<file path="src/rtl/axis_eth_framer.sv">
// Byte-wide AXI-Stream Ethernet framer: prepends preamble and SFD to each frame and
// zero-pads short frames up to the minimum length.
module axis_eth_framer #(
    parameter int unsigned PREAMBLE_BYTES  = 7,
    parameter logic [7:0]  SFD_BYTE        = 8'hD5,
    parameter int unsigned MIN_FRAME_BYTES = 60
) (
    input  logic       clk,
    input  logic       sreset,
    output logic       axis_i_tready,
    input  logic       axis_i_tvalid,
    input  logic       axis_i_tlast,
    input  logic [7:0] axis_i_tdata,
    input  logic       axis_o_tready,
    output logic       axis_o_tvalid,
    output logic       axis_o_tlast,
    output logic [7:0] axis_o_tdata
);

    localparam logic [3:0] PreLast  = 4'(PREAMBLE_BYTES - 1);
    localparam logic [8:0] MinLen   = 9'(MIN_FRAME_BYTES);
    localparam logic [8:0] MinLenM1 = MinLen - 9'd1;

    typedef enum logic [2:0] {
        StIdle,
        StPre,
        StSfd,
        StPay,
        StPad
    } state_e;

    state_e     state_q, state_d;
    logic [3:0] pre_ctr_q, pre_ctr_d;
    logic [7:0] len_ctr_q, len_ctr_d;

    logic [8:0] len_inc;
    logic       len_done;
    logic       len_sat;
    logic [7:0] len_next;
    logic       pad_last;

    // Length is compared 9 bits wide so MIN_FRAME_BYTES=255 and 0 both behave.
    assign len_inc  = {1'b0, len_ctr_q} + 9'd1;
    assign len_done = (len_inc >= MinLen);
    assign len_sat  = ({1'b0, len_ctr_q} >= MinLen);
    assign len_next = len_sat ? len_ctr_q : len_inc[7:0];
    assign pad_last = ({1'b0, len_ctr_q} == MinLenM1);

    always_ff @(posedge clk) begin
        if (sreset) begin
            state_q   <= StIdle;
            pre_ctr_q <= 4'd0;
            len_ctr_q <= 8'd0;
        end else begin
            state_q   <= state_d;
            pre_ctr_q <= pre_ctr_d;
            len_ctr_q <= len_ctr_d;
        end
    end

    always_comb begin
        state_d   = state_q;
        pre_ctr_d = pre_ctr_q;
        len_ctr_d = len_ctr_q;
        unique case (state_q)
            StIdle: begin
                if (axis_i_tvalid) begin
                    state_d   = StPre;
                    pre_ctr_d = 4'd0;
                    len_ctr_d = 8'd0;
                end
            end
            StPre: begin
                if (axis_o_tready) begin
                    pre_ctr_d = pre_ctr_q + 4'd1;
                    if (pre_ctr_q == PreLast) begin
                        state_d = StSfd;
                    end
                end
            end
            StSfd: begin
                if (axis_o_tready) begin
                    state_d = StPay;
                end
            end
            StPay: begin
                if (axis_i_tvalid && axis_o_tready) begin
                    len_ctr_d = len_next;
                    if (axis_i_tlast) begin
                        state_d = len_done ? StIdle : StPad;
                    end
                end
            end
            StPad: begin
                if (axis_o_tready) begin
                    len_ctr_d = len_next;
                    if (pad_last) begin
                        state_d = StIdle;
                    end
                end
            end
            default: state_d = StIdle;
        endcase
    end

    // Outputs are forced idle while reset is held so nothing leaks out mid-abandon.
    always_comb begin
        axis_i_tready = 1'b0;
        axis_o_tvalid = 1'b0;
        axis_o_tlast  = 1'b0;
        axis_o_tdata  = 8'h00;
        if (!sreset) begin
            unique case (state_q)
                StIdle: ;
                StPre: begin
                    axis_o_tvalid = 1'b1;
                    axis_o_tdata  = 8'h55;
                end
                StSfd: begin
                    axis_o_tvalid = 1'b1;
                    axis_o_tdata  = SFD_BYTE;
                end
                StPay: begin
                    axis_i_tready = axis_o_tready;
                    axis_o_tvalid = axis_i_tvalid;
                    axis_o_tdata  = axis_i_tdata;
                    axis_o_tlast  = axis_i_tlast && len_done;
                end
                StPad: begin
                    axis_o_tvalid = 1'b1;
                    axis_o_tlast  = pad_last;
                end
                default: ;
            endcase
        end
    end

endmodule

</file>
<file path="config.mk">
export PLATFORM = ihp-sg13g2
export DESIGN_NAME = axis_eth_framer
export DESIGN_NICKNAME = d
export VERILOG_FILES = /design/src/rtl/axis_eth_framer.sv
export SDC_FILE = /design/constraint.sdc
export NUM_CORES = 1
export LEC_CHECK = 0
export CELL_PAD_IN_SITES_DETAIL_PLACEMENT = 1
export CELL_PAD_IN_SITES_GLOBAL_PLACEMENT = 1
export CORE_MARGIN = 18
export CORE_UTILIZATION = 30
export DETAILED_ROUTE_END_ITERATION = 8
export DONT_BUFFER_PORTS = 1
export PLACE_DENSITY_LB_ADDON = 0.2
export SLEW_MARGIN = 10
export SYNTH_ARGS = -nofsm -noshare
export SYNTH_HDL_FRONTEND = slang
export SYNTH_SLANG_ARGS = --single-unit
</file>
<file path="constraint.sdc">
create_clock -name clk -period 1.9 [get_ports clk]
set_input_delay 0.095 -clock clk [delete_from_list [all_inputs] [get_ports clk]]
set_output_delay 0.095 -clock clk [all_outputs]
set_load 0.02 [all_outputs]
</file>
<file path="ihp-sg13g2_excerpts/config.mk">
# Some lines of ihp-sg13g2/config.mk
# The design's config.mk overrides what is set with ?=.
export DONT_USE_CELLS += \
sg13g2_lgcp_1 \
sg13g2_sighold \
sg13g2_slgcp_1 \
sg13g2_dfrbp_2
export MIN_ROUTING_LAYER    ?= Metal2
export MAX_ROUTING_LAYER    ?= Metal5
</file>
<file path="ihp-sg13g2_excerpts/tech.lef">
# Some lines of ihp-sg13g2/lef/sg13g2_tech.lef
LAYER Metal1
  TYPE ROUTING ;
  DIRECTION HORIZONTAL ;
  PITCH 0.42 ;
  WIDTH 0.16 ;
END Metal1
LAYER Metal2
  TYPE ROUTING ;
  DIRECTION VERTICAL ;
  PITCH 0.48 ;
  WIDTH 0.20 ;
END Metal2
LAYER Metal3
  TYPE ROUTING ;
  DIRECTION HORIZONTAL ;
  PITCH 0.42 ;
  WIDTH 0.20 ;
END Metal3
LAYER Metal4
  TYPE ROUTING ;
  DIRECTION VERTICAL ;
  PITCH 0.48 ;
  WIDTH 0.20 ;
END Metal4
LAYER Metal5
  TYPE ROUTING ;
  DIRECTION HORIZONTAL ;
  PITCH 0.42 ;
  WIDTH 0.20 ;
END Metal5
# Some lines of ihp-sg13g2/lef/sg13g2_stdcell.lef
SITE CoreSite
  CLASS CORE ;
  SIZE 0.48 BY 3.78 ;
END CoreSite
</file>
<file path="ihp-sg13g2_excerpts/setRC.tcl">
# Some lines of ihp-sg13g2/setRC.tcl
# kohm/um and pF/um, for estimates until the routed wires are extracted.
set_layer_rc -layer Metal2 -resistance 2.53519E-03 -capacitance 1.69121E-04
set_layer_rc -layer Metal3 -resistance 1.54329E-03 -capacitance 1.82832E-04
set_layer_rc -layer Metal4 -resistance 6.31424E-04 -capacitance 1.66454E-04
set_layer_rc -layer Metal5 -resistance 6.84051E-04 -capacitance 8.57431E-05
set_wire_rc -signal -resistance 2.07259E-03 -capacitance 1.73072E-04
set_wire_rc -clock -resistance 2.48603E-03 -capacitance 1.44812E-04
</file>
<file path="ihp-sg13g2_excerpts/cells.lib">
/* Excerpt of the cell library that the flow read, with its values unchanged. It holds, for a
   selection of cell families, the type with the most total area after synthesis. It also covers
   part of the worst setup path after layout. Some of that path's arcs have their delay table, with
   only the index points near the path's slews and loads. The other tables are samples, cut to their
   first index points. Everything else is left out. */
/* ihp-sg13g2/lib/sg13g2_stdcell_typ_1p20V_25C.lib */
library (sg13g2_stdcell_typ_1p20V_25C) {
  delay_model : table_lookup;
  capacitive_load_unit (1,pf);
  leakage_power_unit : "1pW";
  time_unit : "1ns";
  voltage_unit : "1V";
  nom_temperature : 25;
  nom_voltage : 1.2;
  operating_conditions (sg13g2_stdcell_typ_1p20V_25C) {
    process : 1;
    temperature : 25;
    voltage : 1.2;
  }
  lu_table_template (TIMING_DELAY_7x7ds1) {
    variable_1 : input_net_transition;
    variable_2 : total_output_net_capacitance;
  }
  power_lut_template (passive_POWER_7x1ds1) {
    variable_1 : input_transition_time;
  }
  cell (sg13g2_a21oi_1) {
    area : 9.072;
    cell_leakage_power : 114.477;
    pin (Y) {
      direction : "output";
      function : "!((A1*A2)+B1)";
      timing () {
        related_pin : "A2";
        timing_sense : negative_unate;
        timing_type : combinational;
        cell_rise (TIMING_DELAY_7x7ds1) {
          index_1 ("0.0186, 0.0966, 0.174");
          index_2 ("0.0234, 0.039, 0.0648");
          values ( \
            "0.186451, 0.276798, 0.42621", \
            "0.219637, 0.310125, 0.459486", \
            "0.247476, 0.338835, 0.488364" \
          );
        }
      }
    }
    pin (A1) {
      direction : "input";
      capacitance : 0.00301392;
      rise_capacitance : 0.00298592;
      fall_capacitance : 0.00304192;
    }
    pin (A2) {
      direction : "input";
      capacitance : 0.00304949;
      rise_capacitance : 0.00309582;
      fall_capacitance : 0.00300316;
    }
    pin (B1) {
      direction : "input";
      capacitance : 0.00287829;
      rise_capacitance : 0.0029488;
      fall_capacitance : 0.00280779;
    }
  }
  cell (sg13g2_and2_1) {
    area : 9.072;
    cell_leakage_power : 137.61;
    pin (X) {
      direction : "output";
      function : "(A*B)";
    }
    pin (A) {
      direction : "input";
      capacitance : 0.00254256;
      rise_capacitance : 0.00254437;
      fall_capacitance : 0.00254074;
    }
    pin (B) {
      direction : "input";
      capacitance : 0.00253612;
      rise_capacitance : 0.0025895;
      fall_capacitance : 0.00248274;
    }
  }
  cell (sg13g2_dfrbpq_1) {
    area : 48.9888;
    cell_leakage_power : 510.516;
    pin (Q) {
      direction : "output";
      function : "IQ";
      timing () {
        related_pin : "CLK";
        timing_sense : non_unate;
        timing_type : rising_edge;
        cell_rise (TIMING_DELAY_7x7ds1) {
          index_1 ("0.0186, 0.0966");
          index_2 ("0.0234, 0.039");
          values ( \
            "0.221556, 0.264872", \
            "0.259702, 0.303134" \
          );
        }
      }
    }
    pin (CLK) {
      direction : "input";
      capacitance : 0.00276968;
      rise_capacitance : 0.00296935;
      fall_capacitance : 0.00253673;
      internal_power () {
        rise_power (passive_POWER_7x1ds1) {
          index_1 ("0.0186, 0.0966");
          values ( \
            "0.0110468, 0.0106605" \
          );
        }
      }
    }
    pin (D) {
      direction : "input";
      capacitance : 0.00141962;
      rise_capacitance : 0.00140953;
      fall_capacitance : 0.00142972;
    }
    pin (RESET_B) {
      direction : "input";
      capacitance : 0.00508666;
      rise_capacitance : 0.00509659;
      fall_capacitance : 0.00507838;
    }
    ff (IQ,IQN) {
      clear : "RESET_B'";
      clocked_on : "CLK";
      next_state : "D";
    }
  }
  cell (sg13g2_nand3_1) {
    area : 9.072;
    pin (Y) {
      direction : "output";
      function : "!(A*B*C)";
      timing () {
        related_pin : "A";
        timing_sense : negative_unate;
        timing_type : combinational;
        cell_fall (TIMING_DELAY_7x7ds1) {
          index_1 ("0.0186, 0.0966, 0.174, 0.3294");
          index_2 ("0.001, 0.0234, 0.039");
          values ( \
            "0.0439296, 0.180243, 0.273306", \
            "0.0694206, 0.217081, 0.310674", \
            "0.0856332, 0.252329, 0.347774", \
            "0.108146, 0.311207, 0.416124" \
          );
        }
      }
      timing () {
        related_pin : "C";
        timing_sense : negative_unate;
        timing_type : combinational;
        cell_fall (TIMING_DELAY_7x7ds1) {
          index_1 ("0.174, 0.3294");
          index_2 ("0.001, 0.0234");
          values ( \
            "0.099889, 0.250183", \
            "0.123249, 0.295429" \
          );
        }
      }
    }
    pin (A) {
      direction : "input";
      capacitance : 0.00287977;
      rise_capacitance : 0.00291574;
      fall_capacitance : 0.0028438;
    }
    pin (B) {
      direction : "input";
      capacitance : 0.00300949;
      rise_capacitance : 0.00311491;
      fall_capacitance : 0.00290407;
    }
    pin (C) {
      direction : "input";
      capacitance : 0.00297917;
      rise_capacitance : 0.00310025;
      fall_capacitance : 0.00285809;
    }
  }
  cell (sg13g2_nor2_1) {
    area : 7.2576;
    cell_leakage_power : 82.9235;
    pin (Y) {
      direction : "output";
      function : "!(A+B)";
    }
    pin (A) {
      direction : "input";
      capacitance : 0.00304068;
      rise_capacitance : 0.00301218;
      fall_capacitance : 0.00306918;
    }
    pin (B) {
      direction : "input";
      capacitance : 0.00291906;
      rise_capacitance : 0.00299277;
      fall_capacitance : 0.00284534;
    }
  }
  cell (sg13g2_nor4_1) {
    area : 10.8864;
    pin (Y) {
      direction : "output";
      function : "!(A+B+C+D)";
      timing () {
        related_pin : "C";
        timing_sense : negative_unate;
        timing_type : combinational;
        cell_rise (TIMING_DELAY_7x7ds1) {
          index_1 ("0.174, 0.3294");
          index_2 ("0.001, 0.0234, 0.039");
          values ( \
            "0.138547, 0.414868, 0.598958", \
            "0.163263, 0.464243, 0.65016" \
          );
        }
      }
    }
    pin (A) {
      direction : "input";
      capacitance : 0.00298675;
      rise_capacitance : 0.0029524;
      fall_capacitance : 0.00302109;
    }
    pin (B) {
      direction : "input";
      capacitance : 0.003003;
      rise_capacitance : 0.00299387;
      fall_capacitance : 0.00301212;
    }
    pin (C) {
      direction : "input";
      capacitance : 0.00297233;
      rise_capacitance : 0.00298617;
      fall_capacitance : 0.00295848;
    }
    pin (D) {
      direction : "input";
      capacitance : 0.00283259;
      rise_capacitance : 0.00292446;
      fall_capacitance : 0.00274073;
    }
  }
  cell (sg13g2_o21ai_1) {
    area : 9.072;
    cell_leakage_power : 126.64;
    pin (Y) {
      direction : "output";
      function : "!((A1+A2)*B1)";
    }
    pin (A1) {
      direction : "input";
      capacitance : 0.00337155;
      rise_capacitance : 0.00346418;
      fall_capacitance : 0.00327892;
    }
    pin (A2) {
      direction : "input";
      capacitance : 0.0033406;
      rise_capacitance : 0.00352754;
      fall_capacitance : 0.00315366;
    }
    pin (B1) {
      direction : "input";
      capacitance : 0.00320963;
      rise_capacitance : 0.00329962;
      fall_capacitance : 0.00311964;
    }
  }
}
</file>
### Word level (Yosys, flattened, before mapping)

Cells that the tools add are included.
Widths: inputs -> output; s select.

| word-level totals | value |
|---|---|
| word-level logic and storage cells | 56 |
| bits in registers | 15 |
| output and inout bits | 11 |

| operators by class | value |
|---|---|
| $lt $le $gt $ge | 2 |
| eq/ne operators | 14 |
| mux-type cells | 26 |
| reductions and logical operators | 9 |
| add/subtract/negate cells | 2 |

Operators with widths:

| operator | number |
|---|---|
| $pmux 8 s3 | 2 |
| $mux 8 | 5 |
| $mux 3 | 9 |
| $ne 2x2->1 const B | 8 |
| $pmux 3 s5 | 1 |
| $add 8x1->9 const B | 1 |
| $ge 9x6->1 const B | 1 |
| $eq 8x6->1 const B | 1 |
| $ge 8x6->1 const B | 1 |
| $mux 4 | 2 |
| $pmux 4 s2 | 1 |
| $reduce_and 8->1 | 1 |
| $eq 3x2->1 const B | 2 |
| $add 4x1->4 const B | 1 |
| $eq 4x3->1 const B | 1 |
| $mux 1 | 4 |
| $pmux 1 s2 | 2 |
| $reduce_and 4->1 | 1 |
| $eq 3x1->1 const B | 1 |
| $eq 3x3->1 const B | 1 |
| $logic_not 3->1 | 1 |
| $reduce_and 3->1 | 1 |
| $reduce_bool 3->1 | 1 |
| $reduce_or 3->1 | 1 |
| other kinds (2) | 3 |

### Logic depth before layout (Yosys ltp)

| logic depth | value |
|---|---|
| depth after elaboration | 6 |
| mapped depth | 6 |
| depth with buffers taken out | 5 |

### Worst setup path before layout

OpenSTA, ideal clock, no wires.

| timing path | value |
|---|---|
| path type | register to register |
| from | register state_q[0] |
| to | register len_ctr_q[3] |
| path buffers | 1 |
| arrival | 0.883 ns |
| library setup time | 0.124 ns |
| clock period less this slack | 1.007 ns |
| cell stages (with the launch flop) | 7 |
| path slack | 0.893 ns |
| cell sequence | dfrbpq_1 nor2_2 nand3_1 and2_1 buf_4 or4_1 a21oi_2 |

| between the ends | value |
|---|---|
| longest elaborated chain between the ends | 3 |
| elaborated cells on any way between the ends | 9 |
| classes of those cells | eq/ne: 5; mux: 1; reduce/logical: 3 |

RTL lines:

| item | RTL line | text |
|---|---|---|
| start: declaration | 32 | `state_e state_q, state_d;` |
| start signal: assignment | 51 | `state_q <= StIdle;` |
| start signal: assignment | 55 | `state_q <= state_d;` |
| $eq 3x2->1 (tied with other cells) | 65 | `unique case (state_q)` |
| $ne 2x2->1 (no line) or $reduce_bool 3->1 (tied branches) | -- |  |
| $reduce_and 4->1 (no line) | -- |  |
| end signal: assignment | 57 | `len_ctr_q <= len_ctr_d;` |
| end: declaration | 34 | `logic [7:0] len_ctr_q, len_ctr_d;` |

Parallel ways exist; a longest one is shown, timed or not.
A chain may end at the register's enable or synchronous reset.

### Worst setup path after layout

| timing path | value |
|---|---|
| from | register len_ctr_q[3] |
| to | output axis_o_tlast |

| between the ends | value |
|---|---|
| longest elaborated chain between the ends | 5 |
| elaborated cells on any way between the ends | 6 |
| classes of those cells | add/sub: 1; order compare: 1; eq/ne: 1; mux: 2; reduce/logical: 1 |

RTL lines:

| item | RTL line | text |
|---|---|---|
| $add 8x1->9 | 43 | `assign len_inc = {1'b0, len_ctr_q} + 9'd1;` |
| $ge 9x6->1 | 44 | `assign len_done = (len_inc >= MinLen);` |
| $logic_and 1x1->1 | 127 | `axis_o_tlast = axis_i_tlast && len_done;` |
| $pmux 1 s2 (*) | 113 | `unique case (state_q)` |
| $mux 1 (*) | 112 | `if (!sreset) begin` |
| end: declaration | 16 | `output logic axis_o_tlast,` |

Every way passes the cells marked *; elsewhere a longest branch is shown, timed or not.

### The excerpt's cells in the synthesized netlist

Instances and area:

| cell | number | area of all instances (um2) |
|---|---|---|
| dfrbpq_1 | 15 | 734.8 |
| a21oi_1 | 17 | 154.2 |
| nor2_1 | 14 | 101.6 |
| and2_1 | 10 | 90.7 |
| o21ai_1 | 9 | 81.6 |
| nand3_1 | 8 | 72.6 |
| nor4_1 | 1 | 10.9 |
| other types (24) | 66 | 689.4 |
| all cells | 140 | 1935.9 |

### Cell delays on the worst setup path of the routed design

Extracted parasitics: loads include the wires, and delays are computed at the effective capacitance, not at the whole load.

| start of the path | value |
|---|---|
| path type | register to output |
| clock arrival at the launching flip-flop | 0.1798 ns |

Arcs:

| cell | timing arc | transitions | wire delay to the input (ns) | input transition (ns) | output load (pF) | cell delay (ns) | output arrival (ns) |
|---|---|---|---|---|---|---|---|
| dfrbpq_1 | CLK->Q | rise->rise | 0.0000 | 0.0343 | 0.0282 | 0.2423 | 0.4221 |
| nand3_1 | A->Y | rise->fall | 0.0006 | 0.1202 | 0.0198 | 0.2032 | 0.6259 |
| nor4_1 | C->Y | fall->rise | 0.0003 | 0.1913 | 0.0102 | 0.2562 | 0.8824 |
| nand3_1 | C->Y | rise->fall | 0.0002 | 0.2336 | 0.0036 | 0.1271 | 1.0096 |
| a21oi_1 | A2->Y | fall->rise | 0.0000 | 0.0738 | 0.0239 | 0.2127 | 1.2223 |

| at the end point | value |
|---|---|
| arrival | 1.2227 ns |
| data required time | 1.8050 ns |
| path slack | 0.5823 ns |

==> summary.md <==
| Metric | Value |
|---|---|
| Status | `complete, no violations` |
| Post-CTS Setup Bufs | `0` |
| Final WS setup | `around 0.58 ns` |
| Pins over their fanout limit | `0` |
| I/O Buffers | `0` |
| Clk sinks | `15` |
| CTS Hold Buffers Added | `1` |
| Slew margin rel. | `86.21%` |
| Avg Inst Size Synth | `13.83 sq um` |
| Root Buffer | `buf_4` |
| Max-cap viol count | `0` |
| Critical Setup Path Class | `register to primary output` |
| Setup TNS | `0 ns` |
| Fin nets | `between 150 and 200` |
| Global-route wire length before repair | `between 6000 and 7000 microns` |
| Static Leak | `around 250 nW` |
| Fin util | `33.10%` |
| Finished Cell Area | `roughly 2100 sq um` |
| Max Fanout on Critical Path | `7` |
| Gr ovfl total | `0` |
| Final ANT Viol Nets | `0` |
| H-tree Lvls | `2` |
| Dpl ws | `a little under 0.7 ns` |
| Cells after Synth | `140` |
| Cell Rows | `21` |
| Final WL | `around 4000 microns` |
| Seq/Total Area, Yosys | `between 30% and 40%` |
| Area delta synth->final | `8.154%` |
| Clock Skew | `between 0.002 and 0.003 ns` |
| Share of layout cells above drive strength 1 | `under 10%` |
| CTS clk-pin slew, worst paths | `about 0.04 ns` |
| I/O Pins | `24` |
| Post_cts resized | `0` |
| Slew @ Worst Pin | `0.3458 ns` |
| F_max | `roughly 760 MHz` |
| Core ar. | `~6300 sq um` |
| Post-DP Area | `between 1500 and 2000 sq um` |
| Via density | `between 6 and 7` |
| Tmin final | `1.318 ns` |
| Synth top area share | `~38%` |
| Vias in the first global route | `approximately 1000` |
| Die area | `roughly 14000 sq um` |
| Initial antenna violation count | `0` |
| Tot Pwr | `0.6491 mW` |
| N_diodes | `0` |
| Count of final max-slew check failures | `0` |
| Metal3 WL | `1824 microns` |
| TritonCTS clock tree | `done` |
| RSZ-0062 raised after global routing | `no` |
| CTS Buf Count | `5` |
| Die Wd | `116.3 microns` |
| Hold Worst Slack | `0.08357 ns` |
| Metal2 WL | `about 2100 microns` |
| Synthesized flop and latch total | `15` |
| Most frequent cells in the layout | `a21oi_1, dfrbpq_1, tiehi, nor2_1` |
| Number of remaining DRC errors | `0` |
| Worst Path Required | `roughly 1.8 ns` |
| Yosys warnings | `1` |
| Number of tap cells inserted | `0` |
| Die Y | `116.3 microns` |
| Setup violators final | `0` |
| Initial DRC Count | `43` |
| DR WL Metal4 | `about 10 microns` |
| Pre-antenna DRT Iters | `4` |
| WL/cell | `about 25 microns` |
| Worst skew pair latency | `about 0.18 ns` |
| Routability cong. | `roughly 0.55` |
| PD cells | `roughly 310 nW/um^2` |
| Vias | `963` |
| Fin crit share | `around 69%` |
| Synth area leaders | `dfrbpq_1, a21oi_1, nor2_1` |
| Netlist cell types | `31` |
| Mapped Area | `between 1500 and 2000 sq um` |
| VDD IR max | `between 0.0015 and 0.002 V` |
| CP Capture Type | `primary output` |
| Total GRT Usage | `between 4 and 5%` |
| DP Wirelength | `approximately 3000 microns` |
| Worst hold path type | `input pin to register` |
| Fin cells | `159` |
| Area leader, netlist | `dfrbpq_1` |
| Most common cell after layout, fill and taps aside | `a21oi_1` |
| Pin count of the biggest net entering global routing | `12` |
| Clk buf depth | `2` |
| Starting Density | `a little under a third` |
| Final Hold Viols | `0` |
| Worst Setup Start Kind | `register` |
| Ys flop type | `dfrbpq_1` |
| Placed insts | `151` |
| CP arrival | `~1.2 ns` |
synth_stat cells (2+ instances only):
master,instances
buf_1,2
and2_1,10
or4_1,4
xnor2_1,3
or2_1,2
buf_4,3
dfrbpq_1,15
o21ai_1,9
nand2_1,10
a22oi_1,3
nand2b_1,3
nor2_1,14
and3_1,2
nand3_1,8
mux2_1,3
inv_1,9
a21oi_1,17
nor3_1,6
nand4_1,5
where the power goes:
part           switching, mW  total (mW)  internal [mW]
combinational         0.0274      0.0408         0.0134
sequential           0.00286       0.433          0.431
clock                 0.0768       0.175         0.0979
area by class of cell:
type / instances / area, sq um
multi-input cells: 109 / 1078
inverters: 9 / 48.99
clock buffers: 5 / 72.58
flip-flops and latches: 15 / 734.8
repair buffers: 5 / 45.36
fillers: 484 / 4231
tie cells: 15 / 108.9
clock inverters: 1 / 5.443
metal layers:
metal	global-route usage [%]	vias up	part of all wire (%)
Metal1	-	524	-
Metal2	10.27	436	53
Metal3	6.580	3	46
Metal4	0	0	0.25
Metal5	0	-	0
path summary, 6_finish.rpt:
path                 startpoint           end  slack, ns  cells after the start
hold / removal    axis_o_tready    state_q[2]       0.08                      3
setup / recovery   len_ctr_q[3]  axis_o_tlast       0.58                      4
hold reg to reg    len_ctr_q[5]  len_ctr_q[5]       0.30                      2
setup reg to reg     state_q[2]  len_ctr_q[3]       0.67                      6
state kept, by name, summed over array words and instances (netlist names):
name       count
state_q        3
len_ctr_q      8
pre_ctr_q      4
worst max-delay path: stages (launching register included):
cell and delay [ns]:
dfrbpq_1 0.24, nand3_1 0.20, nor4_1 0.26, nand3_1 0.13
a21oi_1 0.21
logic make-up (layout without fill, tap and decap cells):
family,Yosys count,count (layout),share of synthesized area [%]
muxes,3,3,2.812
buffers and inverters,15,20,5.998
and+or+nand+nor,70,70,33.84
DFF,15,15,37.96
xor gates and xnor gates,4,4,2.999
AOI/OAI and AO/OA,32,32,16.02
other,1,15,0.3749
No activity file was read; power rests on OpenSTA's default activity.
